[config.mk]
export PLATFORM = ihp-sg13g2
export DESIGN_NAME = alu_exec_unit_flat
export DESIGN_NICKNAME = d
export VERILOG_FILES = /design/src/rtl/alu_exec_if.sv /design/src/rtl/alu_exec_unit.sv /design/src/flat_wrapper.sv
export SDC_FILE = /design/constraint.sdc
export NUM_CORES = 1
export LEC_CHECK = 0
export ABC_AREA = 1
export BUFFER_PORTS_ARGS = -buffer_cell sg13g2_buf_2
export CORE_MARGIN = 20
export CORE_UTILIZATION = 39
export CTS_CLUSTER_DIAMETER = 100
export DETAILED_ROUTE_END_ITERATION = 8
export GPL_TIMING_DRIVEN = 0
export PLACE_DENSITY = 0.57
export SETUP_SLACK_MARGIN = 0.3
export SYNTH_ARGS = -nofsm -noshare
export SYNTH_HDL_FRONTEND = slang
export SYNTH_SLANG_ARGS = --single-unit
[constraint.sdc]
create_clock -name clk -period 5.1 [get_ports clk]
set_input_delay 0.255 -clock clk [delete_from_list [all_inputs] [get_ports clk]]
set_output_delay 0.255 -clock clk [all_outputs]
set_load 0.01 [all_outputs]
[src/rtl/alu_exec_if.sv]
`default_nettype none
// ============================================================================
// Module : alu_exec_if
// Desc   : start/busy/done request bundle between the decoder and the ALU
// Rev    : 1.0
// ============================================================================
interface alu_exec_if #(
  parameter int XLEN = 32
);
  logic            start;
  logic [1:0]      ALUOp;
  logic [2:0]      funct3;
  logic            op5;
  logic            funct7b5;
  logic            funct7b0;
  logic [XLEN-1:0] a;
  logic [XLEN-1:0] b;
  logic            busy;
  logic            done;
  logic [XLEN-1:0] result;
  logic            zero;
  logic            illegal;

  modport master (
    output start, ALUOp, funct3, op5, funct7b5, funct7b0, a, b,
    input  busy, done, result, zero, illegal
  );

  modport slave (
    input  start, ALUOp, funct3, op5, funct7b5, funct7b0, a, b,
    output busy, done, result, zero, illegal
  );
endinterface
`default_nettype wire

[src/rtl/alu_exec_unit.sv]
`default_nettype none
// ============================================================================
// Module : alu_exec_unit
// Desc   : ALU decode/execute with iterative RV32M multiply/divide
// Rev    : 1.0
// ============================================================================
module alu_exec_unit #(
  parameter int XLEN = 32,
  parameter bit MEXT = 1'b1
) (
  input wire        clk,
  input wire        reset,
  alu_exec_if.slave bus
);
  localparam int c_SHW = $clog2(XLEN);
  localparam logic [c_SHW-1:0] c_LAST = c_SHW'(XLEN - 1);

  typedef enum logic [1:0] {
    S_IDLE = 2'd0,
    S_MUL  = 2'd1,
    S_DIV  = 2'd2,
    S_DONE = 2'd3
  } state_t;

  state_t            r_state;
  state_t            w_next;
  logic              w_accept;
  logic [c_SHW-1:0]  r_cnt;
  // r_acc is the product accumulator for MUL and the partial remainder for DIV
  logic [XLEN-1:0]   r_acc;
  logic [XLEN-1:0]   r_opa;
  logic [XLEN-1:0]   r_opb;
  logic              r_neg_q;
  logic              r_neg_r;
  logic              r_is_rem;
  logic [XLEN-1:0]   r_result;
  logic              r_illegal;

  logic [XLEN-1:0]   w_alu;
  logic              w_ill;
  logic              w_is_mul;
  logic              w_is_div;
  logic              w_sgn;
  logic              w_rem;
  logic [c_SHW-1:0]  w_shamt;
  logic [XLEN-1:0]   w_a_mag;
  logic [XLEN-1:0]   w_b_mag;
  logic [XLEN-1:0]   w_acc_next;
  logic [XLEN:0]     w_shift;
  logic [XLEN:0]     w_diff;
  logic              w_ge;
  logic [XLEN-1:0]   w_rem_next;
  logic [XLEN-1:0]   w_quo_next;
  logic [XLEN-1:0]   w_div_res;

  assign w_shamt = bus.b[c_SHW-1:0];

  always_comb begin
    w_alu    = '0;
    w_ill    = 1'b0;
    w_is_mul = 1'b0;
    w_is_div = 1'b0;
    w_sgn    = 1'b0;
    w_rem    = 1'b0;
    case (bus.ALUOp)
      2'b00: w_alu = bus.a + bus.b;
      2'b01: w_alu = bus.a - bus.b;
      2'b10: begin
        if (bus.op5 && bus.funct7b0) begin
          if (!MEXT) begin
            w_ill = 1'b1;
          end else begin
            case (bus.funct3)
              3'b000:  w_is_mul = 1'b1;
              3'b100:  begin w_is_div = 1'b1; w_sgn = 1'b1; end
              3'b101:  w_is_div = 1'b1;
              3'b110:  begin w_is_div = 1'b1; w_sgn = 1'b1; w_rem = 1'b1; end
              3'b111:  begin w_is_div = 1'b1; w_rem = 1'b1; end
              default: w_ill = 1'b1;
            endcase
          end
        end else begin
          case (bus.funct3)
            3'b000:  w_alu = (bus.op5 && bus.funct7b5) ? bus.a - bus.b : bus.a + bus.b;
            3'b001:  w_alu = bus.a << w_shamt;
            3'b010:  w_alu = {{(XLEN-1){1'b0}}, $signed(bus.a) < $signed(bus.b)};
            3'b011:  w_alu = {{(XLEN-1){1'b0}}, bus.a < bus.b};
            3'b100:  w_alu = bus.a ^ bus.b;
            3'b101:  w_alu = bus.funct7b5 ? $signed(bus.a) >>> w_shamt : bus.a >> w_shamt;
            3'b110:  w_alu = bus.a | bus.b;
            default: w_alu = bus.a & bus.b;
          endcase
        end
      end
      default: w_ill = 1'b1;
    endcase
  end

  assign w_a_mag = (w_sgn && bus.a[XLEN-1]) ? -bus.a : bus.a;
  assign w_b_mag = (w_sgn && bus.b[XLEN-1]) ? -bus.b : bus.b;

  // One shift-add multiply step and one restoring divide step per cycle
  assign w_acc_next = r_acc + (r_opb[0] ? r_opa : '0);
  assign w_shift    = {r_acc, r_opa[XLEN-1]};
  assign w_diff     = w_shift - {1'b0, r_opb};
  assign w_ge       = ~w_diff[XLEN];
  assign w_rem_next = w_ge ? w_diff[XLEN-1:0] : w_shift[XLEN-1:0];
  assign w_quo_next = {r_opa[XLEN-2:0], w_ge};
  assign w_div_res  = r_is_rem ? (r_neg_r ? -w_rem_next : w_rem_next)
                               : (r_neg_q ? -w_quo_next : w_quo_next);

  always_ff @(posedge clk) begin
    if (reset) r_state <= S_IDLE;
    else       r_state <= w_next;
  end

  always_comb begin
    w_next   = r_state;
    w_accept = 1'b0;
    case (r_state)
      S_IDLE: begin
        if (bus.start) begin
          w_accept = 1'b1;
          if (w_is_mul)      w_next = S_MUL;
          else if (w_is_div) w_next = S_DIV;
          else               w_next = S_DONE;
        end
      end
      S_MUL, S_DIV: if (r_cnt == c_LAST) w_next = S_DONE;
      default:      w_next = S_IDLE;
    endcase
  end

  always_ff @(posedge clk) begin
    if (reset) begin
      r_cnt     <= '0;
      r_acc     <= '0;
      r_opa     <= '0;
      r_opb     <= '0;
      r_neg_q   <= 1'b0;
      r_neg_r   <= 1'b0;
      r_is_rem  <= 1'b0;
      r_result  <= '0;
      r_illegal <= 1'b0;
    end else if (w_accept) begin
      r_cnt     <= '0;
      r_acc     <= '0;
      r_illegal <= w_ill;
      if (w_is_mul) begin
        r_opa <= bus.a;
        r_opb <= bus.b;
      end else if (w_is_div) begin
        r_opa    <= w_a_mag;
        r_opb    <= w_b_mag;
        // Division by zero keeps the all-ones quotient unsigned-looking
        r_neg_q  <= w_sgn && (bus.a[XLEN-1] ^ bus.b[XLEN-1]) && (|bus.b);
        r_neg_r  <= w_sgn && bus.a[XLEN-1];
        r_is_rem <= w_rem;
      end else begin
        r_result <= w_ill ? '0 : w_alu;
      end
    end else if (r_state == S_MUL) begin
      r_cnt <= r_cnt + 1'b1;
      r_acc <= w_acc_next;
      r_opa <= r_opa << 1;
      r_opb <= r_opb >> 1;
      if (r_cnt == c_LAST) r_result <= w_acc_next;
    end else if (r_state == S_DIV) begin
      r_cnt <= r_cnt + 1'b1;
      r_acc <= w_rem_next;
      r_opa <= w_quo_next;
      if (r_cnt == c_LAST) r_result <= w_div_res;
    end
  end

  assign bus.busy    = (r_state == S_MUL) || (r_state == S_DIV);
  assign bus.done    = (r_state == S_DONE);
  assign bus.result  = r_result;
  assign bus.zero    = bus.done && (r_result == '0);
  assign bus.illegal = r_illegal;
endmodule
`default_nettype wire

[src/flat_wrapper.sv]
// flat-port wrapper written by rule: the top's interface ports become plain ports
module alu_exec_unit_flat 
#(
  parameter int XLEN = 32,
  parameter bit MEXT = 1'b1
)
  (clk, reset, bus_start, bus_ALUOp, bus_funct3, bus_op5, bus_funct7b5, bus_funct7b0, bus_a, bus_b, bus_busy, bus_done, bus_result, bus_zero, bus_illegal);
  alu_exec_if #(.XLEN(XLEN)) bus_i ();
  input wire clk;
  input wire reset;
  input wire logic [$bits(bus_i.start)-1:0] bus_start;
  input wire logic [$bits(bus_i.ALUOp)-1:0] bus_ALUOp;
  input wire logic [$bits(bus_i.funct3)-1:0] bus_funct3;
  input wire logic [$bits(bus_i.op5)-1:0] bus_op5;
  input wire logic [$bits(bus_i.funct7b5)-1:0] bus_funct7b5;
  input wire logic [$bits(bus_i.funct7b0)-1:0] bus_funct7b0;
  input wire logic [$bits(bus_i.a)-1:0] bus_a;
  input wire logic [$bits(bus_i.b)-1:0] bus_b;
  output wire logic [$bits(bus_i.busy)-1:0] bus_busy;
  output wire logic [$bits(bus_i.done)-1:0] bus_done;
  output wire logic [$bits(bus_i.result)-1:0] bus_result;
  output wire logic [$bits(bus_i.zero)-1:0] bus_zero;
  output wire logic [$bits(bus_i.illegal)-1:0] bus_illegal;
  assign bus_i.start = bus_start;
  assign bus_i.ALUOp = bus_ALUOp;
  assign bus_i.funct3 = bus_funct3;
  assign bus_i.op5 = bus_op5;
  assign bus_i.funct7b5 = bus_funct7b5;
  assign bus_i.funct7b0 = bus_funct7b0;
  assign bus_i.a = bus_a;
  assign bus_i.b = bus_b;
  assign bus_busy = bus_i.busy;
  assign bus_done = bus_i.done;
  assign bus_result = bus_i.result;
  assign bus_zero = bus_i.zero;
  assign bus_illegal = bus_i.illegal;
  alu_exec_unit #(.XLEN(XLEN), .MEXT(MEXT)) u_core (.clk(clk), .reset(reset), .bus(bus_i));
endmodule
==> results of run 1 <==
final timing paths:
kind	cells past startpoint	to	slack, ns
max	68	u_core.bus.result[9]	-0.26
min	3	u_core.r_opb[31]	0.25
max reg2reg	68	u_core.bus.result[9]	-0.26
min reg2reg	2	u_core.bus.illegal	0.30
flip-flops by register name (all words and copies together) (netlist names), 2 cells and up:
signal,count
u_core.r_state,2
u_core.r_opb,32
u_core.r_opa,32
u_core.r_cnt,5
u_core.bus.result,32
u_core.r_acc,32
where the power goes:
group          total [mW]  internal [mW]  switching [mW]
Sequential           2.07           1.92           0.150
Clock                1.92           1.40           0.523
Combinational        6.55           2.29            4.26
Total                10.5           5.61            4.94
through the flow:
step | setup TNS (ns) | power [mW] | hold slack, ns | utilization (%)
6_report | -1.98 | 10.5 | 0.247 | 46.1
5_1_grt | -6.02 | 11.2 | 0.222 | 46.1
4_1_cts | 0 | 10.1 | 0.216 | 45.6
3_5_place_dp | -0.545 | 7.84 | 0.289 | 42.7
3_3_place_gp | 0 | 7.56 | 0.285 | 41.2
2_1_floorplan | 0 | 5.86 | 0.280 | -
area by class of cell:
type,count,area share (%)
inverters,343,4.56
multi-input cells,2756,59.7
clock buffers,49,5.21
repair buffers,322,5.89
tie cells,139,2.36
flip-flops and latches,139,16.0
plain buffers,304,6.13
clock inverters,11,0.140
per-layer routing:
layer | part of all wire (%) | vias up
Metal1 | - | 12700
Metal4 | 15 | 94
Metal3 | 41 | 1792
Metal2 | 43 | 12800
Metal5 | 0.39 | -
worst max-delay path, delay by kind of cell (launching register included):
kind	cells	cell delay, ns
AOI/OAI and AO/OA	6	0.64
buffers and inverters	50	3.44
DFF	1	0.24
and+or+nand+nor	12	0.89
cells in the final DEF, fill, tap and decap left out, types with 135 or more instances in the layout:
master and n:
nand3_1 165, buf_1 496, o21ai_1 396, a21oi_1 450
xnor2_1 139, dfrbpq_1 135, inv_1 333, tiehi 139
nand2_1 606, nor2_1 323
logic make-up (layout without fill, tap and decap cells):
group | count (synthesis) | after routing
buffers and inverters | 647 | 1029
XOR/XNOR | 155 | 155
flip-flops | 139 | 139
AO/OA/AOI/OAI | 1003 | 1003
AND/OR/NAND/NOR | 1580 | 1580
multiplexers | 18 | 18
other | 1 | 139
what timing repair did:
item,4_1_cts,5_1_grt
setup endpoints to repair,16,26
gates resized for setup,13,59
pin swaps,8,37
hold buffers,0,0
setup buffers,54,33
endpoints found under the hold margin,0,0
==> impl_results.md, run 1 <==
- Top-count cell post-synth: nand2_1
- Fraction of synthesized area in multiplexers: 0.890%
- Status: complete, but fails checks
- Leak pwr: 3240 nW
- Via/cell ratio: 6.75
- Crit-path slowest cell: dfrbpq_2
- CTS root buffer: buf_16
- Slew Viols, Final: 0
- Final min period: 5.36 ns
- # DRC: 0
- Setup-failing EPs final: 17
- Number of CTS-inserted buffers: 49
- Reg area: 0.00682 sq mm
- IO buf count: 45
- Initial antenna violation count: 0
- Fin cells: 4,063
- Antenna-violating nets left: 0
- 1st-iter DRT viols: 2,773
- DR pass1 iterations: 6
- GR Layer Usage Metal3: 23.0%
- Boundary Pins: 111
- Post-synthesis cell type count: 41
- CTS tree: built
- Busiest grt layer: Metal2
- Simple-Gate Fraction of Synth Area: 35.7%
- CP max stage delay: 0.24 ns
- CP Launch Type: flip-flop
- Mapped Cells: 3,543
- Die area: 0.120 sq mm
- Synth area leaders: dfrbpq_1 19%, nand2_1 12%, a21oi_1 11%
- Worst clock skew: 0.00797 ns
- DR WL Metal3: 61,200 um
- Clock slew at reported path FFs: 0.02 ns
- Post-synthesis sequential area ratio: 18.5%
- Clock latency on the worst-skew pair: 0.30 ns
- RSZ-0062 raised after global routing: true
- GRT Util Overall: 15.4%
- Post-route design area: 0.0427 sq mm
- Synth top area share: 18.5%
- Xor-xnor portion of the synthesized cell area: 6.13%
- Wire length on Metal2: 63,500 um
- CP startpoint: u_core.r_opa[31]
- FMAX: 0.187 GHz
- PwrDens: 247 mW/mm^2
- R2R Path Start: u_core.r_opa[31]
- Post-synth top cells: 625 x nand2_1, 464 x a21oi_1, 396 x o21ai_1
- Final hold viol count: 0
- Max_cap viols: 0
- Critical Path AT: 5.52 ns
- Placed inst area: 0.0395 sq mm
- Final wirelength: 148,000 um
- Syn avg cell area: 10.4 sq um
- Most used cell, CP: buf_1
- Period Utilization, post-route: 105%
- Critical Path End Type: flip-flop
- Yosys reg bits: 139
- Area occupied by multi-input gates: 0.0255 sq mm
- Metal4 WL post-DR: 22,500 um
- Placed cells: 3,916
- Relative slew margins: 75.6%
- Metal2 Resource Use GR: 36.1%
- Fillers: 6,226
- Largest family of logic cells by synthesized area: simple AND/OR/NAND/NOR gates
- Worst VDD drop: 9540 uV
- Total Nets Final: 4,129
- Compound-Gate Fraction of Synth Area: 26.3%
- Violated checks: fanout limit, setup timing
- Share of layout cells above drive strength 1: 8.69%
- Area delta synth->final: 16.3%
- Row cnt: 80
- Die width: 347 um
- Worst min path class: primary input to flip-flop
- Clk sinks: 139
- Maximum fanout along the worst path: 4
- Core area: 0.0926 sq mm
- Worst slew pin tran: 0.613 ns
- Min-delay src: bus_b[31]
- Routability cong.: 0.567
- Number of max-fanout violations in the final report: 1
- Via count: 27,400
- Largest net degree at the start of global routing: 17
- Pre-CTS WS: -0.149 ns
- Initial core utilization: 39.6%
- DIE HEIGHT: 347 um
- Leading area contributor after synthesis: dfrbpq_1
- Cell Area, Synth: 0.0367 sq mm
- Post-DP HPWL: 127,000 um
- N_taps: 0
- Vias in the first global route: 25,200
- Setup ws final: -0.260 ns
- ANT cells: 0
- CP Class: flip-flop to flip-flop
- Yosys warning count: 1
- Routed len/inst: 36.4 um
- CTS Buffer Depth: 3
- Grt ovf: 0
- CP required: 5.26 ns
- Global-route wire length before repair: 203,000 um
- GR Util Metal4: 4.24%
- Main synth FF type: dfrbpq_1
- # H-tree levels: 5
No activity file was read; power rests on OpenSTA's default activity.
==> run 2, diff against run 1 <==
--- a/config.mk
+++ b/config.mk
@@ -6,13 +6,14 @@
 export NUM_CORES = 1
 export LEC_CHECK = 0
 export ABC_AREA = 1
-export BUFFER_PORTS_ARGS = -buffer_cell sg13g2_buf_2
+export CORE_ASPECT_RATIO = 1.2
 export CORE_MARGIN = 20
 export CORE_UTILIZATION = 39
 export CTS_CLUSTER_DIAMETER = 100
 export DETAILED_ROUTE_END_ITERATION = 8
+export DONT_BUFFER_PORTS = 1
 export GPL_TIMING_DRIVEN = 0
-export PLACE_DENSITY = 0.57
+export PLACE_DENSITY = 0.56
 export SETUP_SLACK_MARGIN = 0.3
 export SYNTH_ARGS = -nofsm -noshare
 export SYNTH_HDL_FRONTEND = slang
==> constraint.sdc (replaced) <==
create_clock -name clk -period 6.1 [get_ports clk]
set_input_delay 0.305 -clock clk [delete_from_list [all_inputs] [get_ports clk]]
set_output_delay 0.305 -clock clk [all_outputs]
set_load 0.01 [all_outputs]
==> impl_results.md, run 2 (same netlist as run 1, synthesis figures left out) <==
- Critical Path AT: 5.38 ns
- Area delta synth->final: 12.7%
- Boundary Pins: 111
- CTS Buffer Depth: 3
- # H-tree levels: 5
- Core area: 0.0931 sq mm
- Utilization after layout: 44.5%
- Status: complete, but fails checks
- Share of layout cells above drive strength 1: 6.08%
- Number of CTS-inserted buffers: 49
- Post-route design area: 0.0414 sq mm
- Combinational power share: 58.8%
- Die width: 320 um
- Max_cap viols: 0
- DR pass1 iterations: 5
- RR Endpoint: u_core.bus.result[27]
- Via/cell ratio: 7.00
- Setup-failing EPs final: 0
- CTS tree: built
- CP Launch Type: flip-flop
- N_taps: 0
- Reg power frac: 21.5%
- Worst min path class: primary input to flip-flop
- Antenna-violating nets left: 0
- Sw Pwr: 3.90 mW
- # DRC: 0
- Row cnt: 88
- Clock share of power: 19.7%
- IO buf count: 0
- Clock slew at reported path FFs: 0.02 ns
- Vias in the first global route: 24,500
- Die area: 0.120 sq mm
- CP required: 6.26 ns
- Period Utilization, post-route: 85.5%
- Internal Pwr Total: 4.33 mW
- Post-CTS Hold Buffers: 0
- Fin Hold WS: 0.159 ns
- Switching Fraction: 47.4%
- R2R Path Start: u_core.r_opa[31]
- Area occupied by multi-input gates: 0.0253 sq mm
- CP startpoint: u_core.r_opa[31]
- Depth of the most critical reg-to-reg path: 50
- Largest net degree at the start of global routing: 17
- Worst R2R Setup Slack: 0.89 ns
- Number of max-fanout violations in the final report: 1
- PostCTS Resize Cnt: 0
- Violated checks: fanout limit
- Final min period: 5.21 ns
- Clk sinks: 139
- GRT Util Overall: 16.0%
- Relative slew margins: 77.1%
- Most used cell, CP: nand2_2
- Worst slew pin tran: 0.575 ns
- Fillers: 6,199
- Worst clock skew: 0.0141 ns
- Grt ovf: 0
- Final wirelength: 151,000 um
- CP max stage delay: 0.24 ns
- Final hold viol count: 0
- PwrDens: 199 mW/mm^2
- FMAX: 0.192 GHz
- Placed inst area: 0.0391 sq mm
- Routability cong.: 0.647
- Global-route wire length before repair: 206,000 um
- Crit-path slowest cell: dfrbpq_1
- CTS root buffer: buf_16
- Via count: 27,500
- RSZ-0062 raised after global routing: false
- Commonest non-fill, non-tap cell in the layout: nand2_1
- Initial antenna violation count: 0
- Leak pwr: 3360 nW
- Maximum fanout along the worst path: 8
- Post-DP HPWL: 131,000 um
- Reg area: 0.00681 sq mm
- Most frequent cells in the layout: 625 x nand2_1, 464 x a21oi_1, 433 x buf_1
- CP Capture Point: u_core.bus.result[27]
- Routed len/inst: 38.4 um
- Setup TNS: 0 ns
- Worst VDD drop: 8580 uV
- Critical Path End Type: flip-flop
- Clock latency on the worst-skew pair: 0.30 ns
- DIE HEIGHT: 376 um
- Initial core utilization: 39.4%
- Slew Viols, Final: 0
- Total Nets Final: 3,997
- Postcts setup bufs: 0
- CP Class: flip-flop to flip-flop
- 1st-iter DRT viols: 3,113
- ANT cells: 0
run 2: changes by cell type in the layout (fill, tap and decap cells not counted), moves of 3 or more:
cell      before  now
a21oi_1      450  464
nand2_2       87   68
nand2_1      606  625
inv_2         11    7
a21oi_2       25   11
dfrbpq_2       4    0
inv_1        333  338
buf_1        496  433
dfrbpq_1     135  139
buf_2         97   33
buf_8          9    6
run 2: stage by stage:
stage	total power, mW	instances	setup slack (ns)
floorplan	4.90	3681	2.26
global placement	6.25	3681	1.30
detailed placement	6.51	3871	0.869
CTS	8.14	3931	0.846
global route	8.74	3931	0.346
finish	8.23	3931	0.886
run 2: worst min-delay path by stage:
stage	slack, ns	to	cells past startpoint	startpoint
2_1_floorplan	0.28	u_core.r_cnt[4]	2	u_core.r_cnt[4]
3_3_place_gp	0.29	u_core.r_opa[3]	2	u_core.r_opa[3]
5_1_grt	0.11	u_core.bus.illegal	2	bus_ALUOp[0]
6_report	0.16	u_core.bus.illegal	2	bus_ALUOp[0]
3_5_place_dp	0.30	u_core.r_opb[12]	2	u_core.r_opb[12]
4_1_cts	0.12	u_core.bus.illegal	2	bus_ALUOp[0]
run 2: layout make-up:
class / instances / area share, %
timing repair buffer: 190 / 3.33
multi-input combinational: 2756 / 61.3
inverter: 343 / 4.68
buffer: 304 / 6.32
clock inverter: 11 / 0.145
clock buffer: 49 / 5.37
tie: 139 / 2.44
sequential: 139 / 16.5
run 2: power by group through the flow:
| stage | Combinational, mW | Clock (mW) | Sequential (mW) |
|---|---|---|---|
| 2_1_floorplan | 3.20 | 0 | 1.69 |
| 3_3_place_gp | 4.47 | 0 | 1.78 |
| 3_5_place_dp | 4.72 | 0 | 1.78 |
| 4_1_cts | 4.75 | 1.61 | 1.78 |
| 5_1_grt | 5.29 | 1.66 | 1.80 |
| 6_report | 4.84 | 1.62 | 1.77 |
run 2: routing by layer:
layer,vias to the layer above,routed length [um],global-route usage (%)
Metal1,12400,-,-
Metal2,12900,64900,39.7
Metal3,2107,56500,21.2
Metal4,91,29100,5.36
Metal5,-,420,0
run 2: worst max-delay path: cells and delay by family, from the launching register on:
family          cells  cell delay [ns]
simple gates       33             2.57
compound gates      7             0.68
flops               1             0.24
buf+inv            10             1.60
